===== config.mk =====
export PLATFORM = asap7
export DESIGN_NAME = bkg_scroll_fetch
export DESIGN_NICKNAME = d
export VERILOG_FILES = /design/src/rtl/bkg_pkg.sv /design/src/rtl/bkg_addr_gen.sv /design/src/rtl/bkg_scroll_fetch.sv
export SDC_FILE = /design/constraint.sdc
export NUM_CORES = 1
export LEC_CHECK = 0
export ABC_AREA = 1
export BUFFER_PORTS_ARGS = -buffer_cell BUFx2_ASAP7_75t_R
export CAP_MARGIN = 10
export CORE_ASPECT_RATIO = 1.4
export CORE_MARGIN = 0.5
export CORE_UTILIZATION = 56
export CORNER = TC
export CTS_BUF_LIST = BUFx4_ASAP7_75t_R BUFx8_ASAP7_75t_R
export DETAILED_ROUTE_END_ITERATION = 10
export GPL_ROUTABILITY_DRIVEN = 0
export PLACE_DENSITY = 0.83
export SETUP_SLACK_MARGIN = 15.0
export SLEW_MARGIN = 5
export SYNTH_ARGS = -nofsm -noshare
export SYNTH_HDL_FRONTEND = slang
export SYNTH_SLANG_ARGS = --single-unit

===== constraint.sdc =====
# times in ps, capacitances in fF
create_clock -name Clk -period 810 [get_ports Clk]
set_clock_uncertainty 5 [all_clocks]
set_input_delay 162 -clock Clk [delete_from_list [all_inputs] [get_ports Clk]]
set_output_delay 162 -clock Clk [all_outputs]
set_load 2 [all_outputs]

===== src/rtl/bkg_pkg.sv =====
// Shared constants and types for the scrolling, tiled background fetch path.
package bkg_pkg;

  localparam int IMG_W = 160;
  localparam int IMG_H = 160;
  localparam int SCR_W = 640;
  localparam int SCR_H = 480;
  localparam int TILE  = 320;

  typedef logic [9:0] coord_t;

  typedef struct packed {
    logic [7:0] r;
    logic [7:0] g;
    logic [7:0] b;
  } rgb_t;

  typedef enum logic {
    SCROLL_IDLE  = 1'b0,
    SCROLL_APPLY = 1'b1
  } scroll_state_e;

  // (off - amt) mod TILE; off < TILE and amt <= 255 so one correction is enough
  function automatic logic [8:0] scroll_sub(input logic [8:0] off, input logic [7:0] amt);
    if ({1'b0, amt} <= off)
      return off - {1'b0, amt};
    else
      return off + (9'(TILE) - {1'b0, amt});
  endfunction

endpackage


===== src/rtl/bkg_addr_gen.sv =====
// Combinational pixel-to-texel address: wrap into the tile, downscale, then y*IMG_W + x.
import bkg_pkg::*;

module bkg_addr_gen #(
  parameter int IMG_W       = 160,
  parameter int IMG_H       = 160,
  parameter int SCALE_SHIFT = 1,
  parameter int ADDR_W      = 15
) (
  input  logic [9:0]        draw_x,
  input  logic [9:0]        draw_y,
  input  logic [8:0]        offset,
  output logic [ADDR_W-1:0] addr
);

  localparam logic [9:0] TILE_X = 10'(IMG_W << SCALE_SHIFT);
  localparam logic [9:0] TILE_Y = 10'(IMG_H << SCALE_SHIFT);

  coord_t ys_raw, ys_wrap1, ys, xs, x_img, y_img;
  logic [ADDR_W-1:0] x_ext, y_ext;

  // ys_raw tops out at 479 + 319 = 798, so two conditional subtracts cover it
  assign ys_raw   = draw_y + {1'b0, offset};
  assign ys_wrap1 = (ys_raw >= TILE_Y) ? ys_raw - TILE_Y : ys_raw;
  assign ys       = (ys_wrap1 >= TILE_Y) ? ys_wrap1 - TILE_Y : ys_wrap1;
  assign xs       = (draw_x >= TILE_X) ? draw_x - TILE_X : draw_x;

  assign x_img = xs >> SCALE_SHIFT;
  assign y_img = ys >> SCALE_SHIFT;
  assign x_ext = ADDR_W'(x_img);
  assign y_ext = ADDR_W'(y_img);

  generate
    if (IMG_W == 160) begin : g_mul160
      assign addr = (y_ext << 7) + (y_ext << 5) + x_ext;
    end else begin : g_mul
      assign addr = y_ext * ADDR_W'(IMG_W) + x_ext;
    end
  endgenerate

endmodule


===== src/rtl/bkg_scroll_fetch.sv =====
// Background fetch pipeline: scroll FSM, address stage, RAM stage, output stage (3-cycle latency).
// Optional build macro BKG_DIM_EN halves every colour channel while dim is high.
import bkg_pkg::*;

module bkg_scroll_fetch #(
  parameter int IMG_W       = 160,
  parameter int IMG_H       = 160,
  parameter int SCALE_SHIFT = 1,
  parameter int ADDR_W      = 15
) (
  input  logic              Clk,
  input  logic              Reset_n,
  input  logic [9:0]        DrawX,
  input  logic [9:0]        DrawY,
  input  logic              blank,
  input  logic              VS,
  input  logic [7:0]        scroll_amt,
  input  logic              dim,
  output logic [ADDR_W-1:0] read_address,
  input  logic [23:0]       ram_data,
  output logic [23:0]       bkg_rgb,
  output logic [9:0]        out_x,
  output logic [9:0]        out_y,
  output logic              out_active,
  output logic [8:0]        scroll_offset
);

  scroll_state_e     state_reg, state_next;
  logic              vs_prev_reg;
  logic [8:0]        offset_next;
  logic [ADDR_W-1:0] addr_next;
  coord_t            x1_reg, y1_reg, x2_reg, y2_reg;
  logic              act1_reg, act2_reg;
  rgb_t              pix_next;

  bkg_addr_gen #(
    .IMG_W       (IMG_W),
    .IMG_H       (IMG_H),
    .SCALE_SHIFT (SCALE_SHIFT),
    .ADDR_W      (ADDR_W)
  ) u_addr_gen (
    .draw_x (DrawX),
    .draw_y (DrawY),
    .offset (scroll_offset),
    .addr   (addr_next)
  );

  always_comb begin
    state_next  = state_reg;
    offset_next = scroll_offset;
    case (state_reg)
      SCROLL_IDLE: begin
        if (vs_prev_reg && !VS)
          state_next = SCROLL_APPLY;
      end
      SCROLL_APPLY: begin
        offset_next = scroll_sub(scroll_offset, scroll_amt);
        state_next  = SCROLL_IDLE;
      end
      default: state_next = SCROLL_IDLE;
    endcase
  end

`ifdef BKG_DIM_EN
  logic [23:0] dimmed;
  genvar gi;
  generate
    for (gi = 0; gi < 3; gi++) begin : g_dim
      assign dimmed[gi*8 +: 8] = {1'b0, ram_data[gi*8+1 +: 7]};
    end
  endgenerate
  assign pix_next = act2_reg ? rgb_t'(dim ? dimmed : ram_data) : '0;
`else
  logic unused_dim;
  assign unused_dim = dim;
  assign pix_next   = act2_reg ? rgb_t'(ram_data) : '0;
`endif

  // VS history is tracked in every state so a held-low VS never re-arms the update
  always_ff @(posedge Clk) begin
    if (!Reset_n) begin
      state_reg     <= SCROLL_IDLE;
      vs_prev_reg   <= 1'b0;
      scroll_offset <= '0;
      read_address  <= '0;
      x1_reg        <= '0;
      y1_reg        <= '0;
      act1_reg      <= 1'b0;
      x2_reg        <= '0;
      y2_reg        <= '0;
      act2_reg      <= 1'b0;
      bkg_rgb       <= '0;
      out_x         <= '0;
      out_y         <= '0;
      out_active    <= 1'b0;
    end else begin
      state_reg     <= state_next;
      vs_prev_reg   <= VS;
      scroll_offset <= offset_next;
      read_address  <= addr_next;
      x1_reg        <= DrawX;
      y1_reg        <= DrawY;
      act1_reg      <= blank;
      x2_reg        <= x1_reg;
      y2_reg        <= y1_reg;
      act2_reg      <= act1_reg;
      bkg_rgb       <= pix_next;
      out_x         <= x2_reg;
      out_y         <= y2_reg;
      out_active    <= act2_reg;
    end
  end

endmodule


==> results by group, run 1 <==
Run status
  • Status: finished, final reports clean

STA
  • Worst slew pin tran: between 150 and 200 ps
  • Final Cycle Share: about four fifths
  • Final min period: around 640 ps
  • Post-route worst setup slack: about 170 ps
  • Hold Slack: ~40 ps
  • Setup violations, final: 0
  • Post-route setup TNS: 0 ps
  • Max-slew violations: 0
  • Final Hold Vio Count: 0
  • Achievable Freq: about 1.6 GHz
  • Slew HR: 49.10%
  • RSZ-0062 raised after global routing: no

Setup path
  • Critical path class: in -> reg
  • CP Capture Type: flip-flop
  • WP data arrival: 683 ps
  • Type of origin of the critical path: primary input
  • CP Max Fanout: 4
  • Required time worst endpoint: roughly 860 ps

Floorplanning
  • Row cnt: just under 50
  • Die outline width: 10.53 µm
  • Height of the chip: approximately 14 µm
  • Io pins: 126
  • Die area: 151.1 µm²
  • Starting Density: ~57%
  • Core area: between 100 and 150 µm²

Clock network
  • Hold_buf cts: 0
  • CTS tree: built
  • H-tree Lvls: 3
  • CTS-repair resized insts: 0
  • Skew-Pair Late Insertion Delay: roughly 66 ps
  • Clk sink count: 108
  • Setup bufs post-CTS: 0
  • CTS Buffer Depth: 2
  • Clock transition at path regs: approximately 31 ps
  • CTS Root Cell: BUFx4
  • Num CTS Buffers: 9

GRT
  • First-pass GRT wire length: 1730 µm
  • Vias in the first global route: approximately 4,300
  • GRT Resource Usage Total: around 9%
  • Total grt overflow: 0
  • Largest net degree at the start of global routing: 58

Routing
  • Routed len/inst: 1.354 µm
  • Post-route ant nets: 0
  • DR vias/cell: 5.542
  • Remaining DRCs: 0
  • DR iter-0 viols: between 100 and 150
  • Final WL: between 1000 and 1500 µm
  • Vias: approximately 4,200
  • Drt pass-1 iters: 4

Cells and area
  • Post-Layout Cell Count: ~760
  • Most frequent cells in the layout: 124 x BUFx2, 108 x DFFHQNx1, 102 x INVx1, 74 x NOR2x1, 31 x AND2x2
  • Most flops, register: bkg_rgb
  • Final net count: between 700 and 800
  • Commonest non-fill, non-tap cell in the layout: BUFx2
  • Share of cells above drive strength 1: 36.99%
  • ANT cells: 0
  • Max FFs per register: 24
  • Area grow syn2layout: 17.05%
  • Largest regs: bkg_rgb (24), read_address (15)
  • Layout Utilization: approximately two thirds

Min path
  • HP Class: reg -> reg

Power
  • Power Density: ~4000 nW/µm²
  • Pleak: around 70 nW
  • Maximum VDD drop: roughly 1500 µV

Synthesis
  • Yosys top cell area share: between 40% and 50%
  • Yosys cell types: 33
  • Avg Cell Area, Syn: 0.1327 µm²
  • Synth warnings: 1
  • Synthesized area: just over 70 µm²
  • Yosys top cell by area: DFFHQNx1
  • Top cells by area, synth: DFFHQNx1 44%, NOR2x1 9.1%, INVx1 6.3%
  • Post-synthesis net count: slightly above 600
  • Primary FF master, synth: DFFHQNx1
  • Mapped Cells: between 500 and 600
  • Seq/Total Area, Yosys: between 40% and 50%
  • Fraction of registers with async set/reset: 0%
  • Synth Register Bits: approximately 110

Place
  • Number of port buffers: around 120
  • HPWL Detailed: between 800 and 900 µm
  • Inst Count DP: about 740
  • DP Worst Slack: 96.84 ps

Job
  • Max cap viols: 0
-- worst max-delay path: stages --
cell     delay, ps
BUFx2           17
INVx1           14
NOR2x1          16
FAx1            96
INVx1           34
FAx1            44
INVx1           20
FAx1            28
INVx1           18
FAx1            24
INVx1           18
FAx1            47
NOR2x1          29
AOI21x1         18
OAI21x1         15
INVx1           17
FAx1            22
XOR2x2          32
NOR2x1           9
-- final timing paths --
check,startpoint,to,slack [ps],cells past startpoint
max,DrawY[0],read_address[13],172,19
min,y1_reg[2],y2_reg[2],40,1
max reg2reg,scroll_offset[1],read_address[13],199,17
min reg2reg,y1_reg[2],y2_reg[2],40,1
-- kinds of logic after synthesis --
group                    Yosys count  share of synthesized area [%]
adder cells (fa/ha/maj)           15                          4.196
XOR/XNOR                          36                          8.146
flip-flops                       108                          44.21
AND/OR/NAND/NOR                  174                          22.55
AO/OA/AOI/OAI                     69                          11.09
buffers and inverters            135                          9.804
-- layer usage --
| metal | routed length [µm] | track usage, % |
|---|---|---|
| M5 | 70 | 4.515 |
| M2 | 344 | 16.52 |
| M6 | 0 | 0 |
| M4 | 58 | 2.558 |
| M3 | 547 | 18.84 |
| M7 | 0 | 0 |
-- stage by stage --
step	power, W	area, µm²
after floorplan	0.0002476	71.24
after global placement	0.0002630	81.52
after detailed placement	0.0002647	81.52
after CTS	0.0003413	83.38
after global routing	0.0003500	83.38
final	0.0003395	83.38
-- report_power, final --
group / switching, W / internal, W
Combinational: 0.0000463 / 0.0000381
Sequential: 0.00000403 / 0.000169
Clock: 0.0000537 / 0.0000286
Total: 0.000104 / 0.000235
-- cells in the mapped netlist, types with 4 or more instances --
| library cell | instances |
|---|---|
| INVx2 | 7 |
| AO21x1 | 7 |
| AND3x1 | 30 |
| AOI21x1 | 21 |
| BUFx2 | 19 |
| NAND3x1 | 5 |
| NOR2x2 | 4 |
| OA21x2 | 16 |
| NOR2x1 | 74 |
| AND2x2 | 31 |
| XOR2x2 | 24 |
| DFFHQNx1 | 108 |
| FAx1 | 14 |
| NAND2x1 | 23 |
| XNOR2x2 | 10 |
| OAI21x1 | 19 |
| INVx1 | 102 |
-- layout make-up --
type	count	area, µm²
clock inverter	5	0.7436
inverter	113	5.190
fill	651	41.64
sequential	108	31.49
multi-input combinational	294	32.76
timing repair buffer	126	9.215
tap	98	2.858
clock buffer	11	1.123
No activity file was read; power rests on OpenSTA's default activity.
==> run 2: changes to the inputs <==
--- a/config.mk
+++ b/config.mk
@@ -10,12 +10,12 @@
 export CAP_MARGIN = 10
 export CORE_ASPECT_RATIO = 1.4
 export CORE_MARGIN = 0.5
-export CORE_UTILIZATION = 56
+export CORE_UTILIZATION = 51
 export CORNER = TC
 export CTS_BUF_LIST = BUFx4_ASAP7_75t_R BUFx8_ASAP7_75t_R
 export DETAILED_ROUTE_END_ITERATION = 10
 export GPL_ROUTABILITY_DRIVEN = 0
-export PLACE_DENSITY = 0.83
+export PLACE_DENSITY = 0.8
 export SETUP_SLACK_MARGIN = 15.0
 export SLEW_MARGIN = 5
 export SYNTH_ARGS = -nofsm -noshare
==> constraint.sdc (replaced) <==
# times in ps, capacitances in fF
create_clock -name Clk -period 560 [get_ports Clk]
set_clock_uncertainty 5 [all_clocks]
set_input_delay 112 -clock Clk [delete_from_list [all_inputs] [get_ports Clk]]
set_output_delay 112 -clock Clk [all_outputs]
set_load 2 [all_outputs]
==> results by group, run 2 (synthesis results as in run 1) <==
Power
  • Power Total: 0.0005108 W (+50%)
  • Maximum VDD drop: 2628 µV (+78%)
  • Power Density: 5823 nW/µm² (+43%)
  • Pleak: 74.34 nW (+9.2%)

GRT
  • Total grt overflow: 0 (unchanged)
  • First-pass GRT wire length: 1780 µm (+2.9%)
  • Largest net degree at the start of global routing: 58 (unchanged)
  • GRT Max-Usage Layer: M3
  • M3 Use GR: 18.78% (-0.054 points)
  • Grt M2 use: 14.42% (-2.1 points)
  • Vias in the first global route: 4,497 (+3.5%)
  • GRT Resource Usage Total: 8.214% (-0.54 points)
  • Global Route M4 Usage: 1.993% (-0.56 points)

Cells and area
  • Max FFs per register: 24 (unchanged)
  • ANT cells: 0 (unchanged)
  • Area grow syn2layout: 23.13%
  • Final net count: 761 (+5.3%)
  • Most flops, register: bkg_rgb
  • Commonest non-fill, non-tap cell in the layout: BUFx2
  • Share of cells above drive strength 1: 41.15% (+4.2 points)
  • Largest regs: bkg_rgb (24), read_address (15)
  • Layout Utilization: 64.11% (-2.6 points)
  • Most frequent cells in the layout: 123 x BUFx2, 107 x DFFHQNx1, 99 x INVx1, 73 x NOR2x1, 40 x BUFx3

STA
  • Final Hold Vio Count: 0 (unchanged)
  • Max-slew violations: 0 (unchanged)
  • Worst slew pin tran: 183.4 ps (+20.46 ps)
  • Post-route setup TNS: 0 ps (unchanged)
  • Final Cycle Share: 92.81%
  • Hold Slack: 36.43 ps (-3.396 ps)
  • Achievable Freq: just under 2 GHz
  • Final min period: 519.8 ps
  • RSZ-0062 raised after global routing: no
  • Setup violations, final: 0 (unchanged)
  • Slew HR: 42.70% (-6.4 points)

Clock network
  • Clock transition at path regs: 38 ps (+7 ps)
  • Clk sink count: 108 (unchanged)
  • Num CTS Buffers: 9 (unchanged)
  • Hold_buf cts: 0 (unchanged)
  • H-tree Lvls: 3 (unchanged)
  • CTS tree: built
  • Skew-Pair Late Insertion Delay: 68 ps (+3 ps)
  • CTS Buffer Depth: 2 (unchanged)
  • CTS Root Cell: BUFx4

Floorplanning
  • Height of the chip: 14.98 µm (+4.4%)
  • Starting Density: 52.07% (-4.9 points)
  • Row cnt: 51 (+4.1%)
  • Die area: 164.6 µm² (+9.0%)
  • Die outline width: 10.99 µm (+4.3%)
  • Core area: 136.8 µm² (+9.4%)
  • Io pins: 126 (unchanged)

Place
  • Number of port buffers: 124 (unchanged)
  • HPWL Detailed: 884.3 µm (+4.3%)

Run status
  • Status: finished, final reports clean

Job
  • Max cap viols: 0 (unchanged)

Setup path
  • Slowest Stage Delay on Critical Path: 81 ps (-16 ps)
  • Flop2flop setup slack: 40 ps (-159 ps)
  • CP Max Fanout: 4 (unchanged)
  • CP max-delay cell: DFFHQNx2
  • CP Capture Type: flip-flop
  • WP data arrival: 569 ps (-114 ps)
  • Critical path class: reg -> reg
  • R2R cell count: 20 (+3)
  • RR Startpoint: scroll_offset[2]
  • Type of origin of the critical path: flip-flop
  • CP Depth: 20 (+1)
  • Top Family by Delay on Critical Path: adder cells
  • CP Cell Sequence: INVx3, NAND2x2, INVx2, AOI21x1, XOR2x2, INVx1, FAx1, INVx1, FAx1, INVx1, FAx1, INVx1, FAx1, NOR2x1, AOI21x1, OAI21x1, INVx1, FAx1, XOR2x2, NOR2x1
  • Worst setup path startpoint: scroll_offset[2]
  • Crit path buf inv count: 7 (unchanged)
  • Required time worst endpoint: 609 ps (-246 ps)
  • Critical R2R Capture: read_address[13]

Routing
  • DR iter-0 viols: 110 (+2.8%)
  • Routed len/inst: 1.331 µm (-1.7%)
  • Vias: 4,333 (+3.6%)
  • Post-route ant nets: 0 (unchanged)
  • Remaining DRCs: 0 (unchanged)
  • DR vias/cell: 5.437 (-1.9%)
  • Final WL: 1061 µm (+3.8%)
  • Drt pass-1 iters: 2 (-2)

Min path
  • HP Class: reg -> reg
  • Hold wc startpoint: y2_reg[2]
  • Min-Delay Path Depth: 1 (unchanged)
  • Worst Hold End: out_y[2]
-- run 2: through the flow --
step | instances | cell area, µm² | setup WS, ps
floorplan | 537 | 71.44 | -20.32
global placement | 777 | 84.81 | -37.44
detailed placement | 777 | 84.81 | -44.34
CTS | 793 | 87.23 | 25.54
global route | 797 | 87.71 | 14.64
finish | 797 | 87.71 | 40.25
-- run 2: how the worst max path moves through the flow --
stage	end	slack, ps
floorplan	read_address[13]	-20
global placement	read_address[13]	-37
detailed placement	read_address[13]	-44
CTS	read_address[13]	26
global route	read_address[13]	15
finish	read_address[13]	40
-- run 2: layout make-up --
class / count / area, µm²
fill: 678 / 49.11
clock buffer: 9 / 0.9185
tap: 102 / 2.974
multi-input combinational: 294 / 32.82
clock inverter: 7 / 1.502
timing repair buffer: 164 / 12.61
inverter: 113 / 5.380
sequential: 108 / 31.51
-- run 2: repair_timing --
item | in CTS | in global routing
setup buffers | 0 | 4
setup endpoints to repair | 0 | 2
gates resized for setup | 0 | 6
-- run 2: where the power goes --
| group | switching [W] | internal (W) | total [W] |
|---|---|---|---|
| registers | 0.00000532 | 0.000244 | 0.000249 |
| logic | 0.0000703 | 0.0000646 | 0.000135 |
| clock network | 0.0000868 | 0.0000399 | 0.000127 |
| total | 0.000162 | 0.000348 | 0.000511 |
-- run 2: metal layers --
metal | up-vias | wire (µm)
M7 | - | 0
M2 | 2188 | 337
M6 | 0 | 0
M4 | 87 | 68
M3 | 188 | 585
M1 | 1870 | -
M5 | 0 | 70
==> run 3: changes to the inputs <==
--- a/config.mk
+++ b/config.mk
@@ -15,7 +15,7 @@
 export CTS_BUF_LIST = BUFx4_ASAP7_75t_R BUFx8_ASAP7_75t_R
 export DETAILED_ROUTE_END_ITERATION = 10
 export GPL_ROUTABILITY_DRIVEN = 0
-export PLACE_DENSITY = 0.8
+export PLACE_DENSITY_LB_ADDON = 0.1
 export SETUP_SLACK_MARGIN = 15.0
 export SLEW_MARGIN = 5
 export SYNTH_ARGS = -nofsm -noshare
==> results by group, run 3 (synthesis results as in run 1) <==
Run status
  • Status: finished, final reports clean

Setup path
  • WP data arrival: 570 ps (about the same)
  • Critical path class: reg -> reg
  • CP Cell Sequence: INVx3, NAND2x2, INVx2, AOI21x1, XOR2x2, INVx1, FAx1, INVx1, FAx1, INVx1, FAx1, INVx1, FAx1, NOR2x1, AOI21x1, OAI21x1, INVx1, FAx1, XOR2x2, NOR2x1
  • Slowest Stage Delay on Critical Path: 82 ps (about the same)
  • R2R cell count: 20 (unchanged)
  • Top Family by Delay on Critical Path: adder cells
  • Crit path buf inv count: 7 (unchanged)
  • Type of origin of the critical path: flip-flop
  • Required time worst endpoint: 607 ps (-2 ps)
  • CP Max Fanout: 5 (+1)
  • CP max-delay cell: DFFHQNx2
  • CP Depth: 20 (unchanged)
  • CP Capture Type: flip-flop

STA
  • Final Hold Vio Count: 0 (unchanged)
  • Achievable Freq: 1.915 GHz (-0.49%)
  • Worst slew pin tran: 159.3 ps (-24.08 ps)
  • Setup violations, final: 0 (unchanged)
  • Hold Slack: 38.02 ps (+1.591 ps)
  • Slew HR: 50.23% (+7.5 points)
  • Max-slew violations: 0 (unchanged)
  • Final Cycle Share: 93.27% (+0.46 points)
  • Post-route setup TNS: 0 ps (unchanged)
  • Final min period: 522.3 ps (+2.554 ps)
  • RSZ-0062 raised after global routing: no

Clock network
  • H-tree Lvls: 3 (unchanged)
  • Skew-Pair Late Insertion Delay: 67 ps (about the same)
  • Num CTS Buffers: 9 (unchanged)
  • Hold_buf cts: 0 (unchanged)
  • CTS Buffer Depth: 2 (unchanged)
  • Clock transition at path regs: 34 ps (-4 ps)
  • CTS tree: built
  • Clk sink count: 108 (unchanged)
  • CTS Root Cell: BUFx4

Routing
  • DR iter-0 viols: 179 (+63%)
  • Post-route ant nets: 0 (unchanged)
  • Routed len/inst: 1.355 µm (+1.8%)
  • Drt pass-1 iters: 3 (+1)
  • Remaining DRCs: 0 (unchanged)
  • Final WL: 1081 µm (+1.9%)
  • Vias: 4,288 (-1.0%)
  • DR vias/cell: 5.373 (-1.2%)

Power
  • Pleak: 74.12 nW (-0.30%)
  • Power Density: 5802 nW/µm² (-0.37%)
  • Power Total: 0.0005049 W (-1.1%)
  • Maximum VDD drop: 2461 µV (-6.4%)

Floorplanning
  • Core area: 136.8 µm² (unchanged)
  • Starting Density: 52.07% (unchanged)
  • Height of the chip: 14.98 µm (unchanged)
  • Io pins: 126 (unchanged)
  • Die area: 164.6 µm² (unchanged)
  • Die outline width: 10.99 µm (unchanged)
  • Row cnt: 51 (unchanged)

GRT
  • GRT Resource Usage Total: 8.532% (+0.32 points)
  • Total grt overflow: 0 (unchanged)
  • Vias in the first global route: 4,501 (+0.089%)
  • Largest net degree at the start of global routing: 58 (unchanged)
  • First-pass GRT wire length: 1859 µm (+4.4%)

Cells and area
  • Share of cells above drive strength 1: 40.95% (-0.20 points)
  • Most frequent cells in the layout: 124 x BUFx2, 107 x DFFHQNx1, 101 x INVx1, 73 x NOR2x1, 40 x BUFx3
  • Max FFs per register: 24 (unchanged)
  • Area grow syn2layout: 22.17%
  • ANT cells: 0 (unchanged)
  • Design area: 87.03 µm² (-0.78%)
  • Largest regs: bkg_rgb (24), read_address (15)
  • Commonest non-fill, non-tap cell in the layout: BUFx2
  • Final net count: 762 (+0.13%)
  • Most flops, register: bkg_rgb
  • Layout Utilization: 63.61% (-0.50 points)

Place
  • Number of port buffers: 124 (unchanged)
  • Placed Area: 85.13 µm² (+0.38%)
  • HPWL Detailed: 890.1 µm (+0.66%)

Min path
  • HP Class: reg -> reg
  • Min-Delay Path Depth: 1 (unchanged)

Job
  • Max cap viols: 0 (unchanged)
[run 3: cell count changes in the layout (fill, tap and decap cells not counted)]
cell,before,now
INVx1,99,101
BUFx2,123,124
INVx2,8,7
BUFx4,9,10
INVx8,1,2
INVx5,1,3
INVx3,3,2
CKINVDCx8,1,0
CKINVDCx9p33,1,0
INVx6,1,0
CKINVDCx5p33,1,0
[run 3: power by group]
group          internal (W)  switching (W)  leakage [nW]  total (W)
Combinational     0.0000641      0.0000699          47.8   0.000134
Sequential         0.000244     0.00000545          24.2   0.000249
Clock             0.0000402      0.0000813          2.09   0.000122
Total              0.000348       0.000157          74.1   0.000505
[run 3: metrics by stage]
step	std cells	setup slack, ps
floorplan	537	-20.32
global placement	780	-34.27
detailed placement	780	-38.12
CTS	796	23.03
global route	798	16.04
finish	798	37.70
[run 3: layer usage]
metal,routed length (µm),share of wire (%),GRT usage [%]
M4,69,6.4,2.455
M6,0,0,0
M3,594,55,19.50
M5,50,4.6,3.084
M7,0,0,0
M2,367,34,16.06
[run 3: final timing paths]
kind                                       start                to  slack, ps
worst min-delay path                   x1_reg[8]         x2_reg[8]         38
worst min register to register         x1_reg[8]         x2_reg[8]         38
worst max register to register  scroll_offset[2]  read_address[13]         38
worst max-delay path            scroll_offset[2]  read_address[13]         38
[run 3: final cells by class]
type	count	area, µm²
tap	102	2.974
clock inverter	6	0.6853
fill	769	49.79
sequential	108	31.51
clock buffer	10	1.021
multi-input combinational	294	32.82
inverter	113	5.336
timing repair buffer	165	12.68
[run 3: what timing repair did]
action,CTS,global route
resized for setup,0,1
endpoints found under the setup margin,0,2
setup buffers,0,2
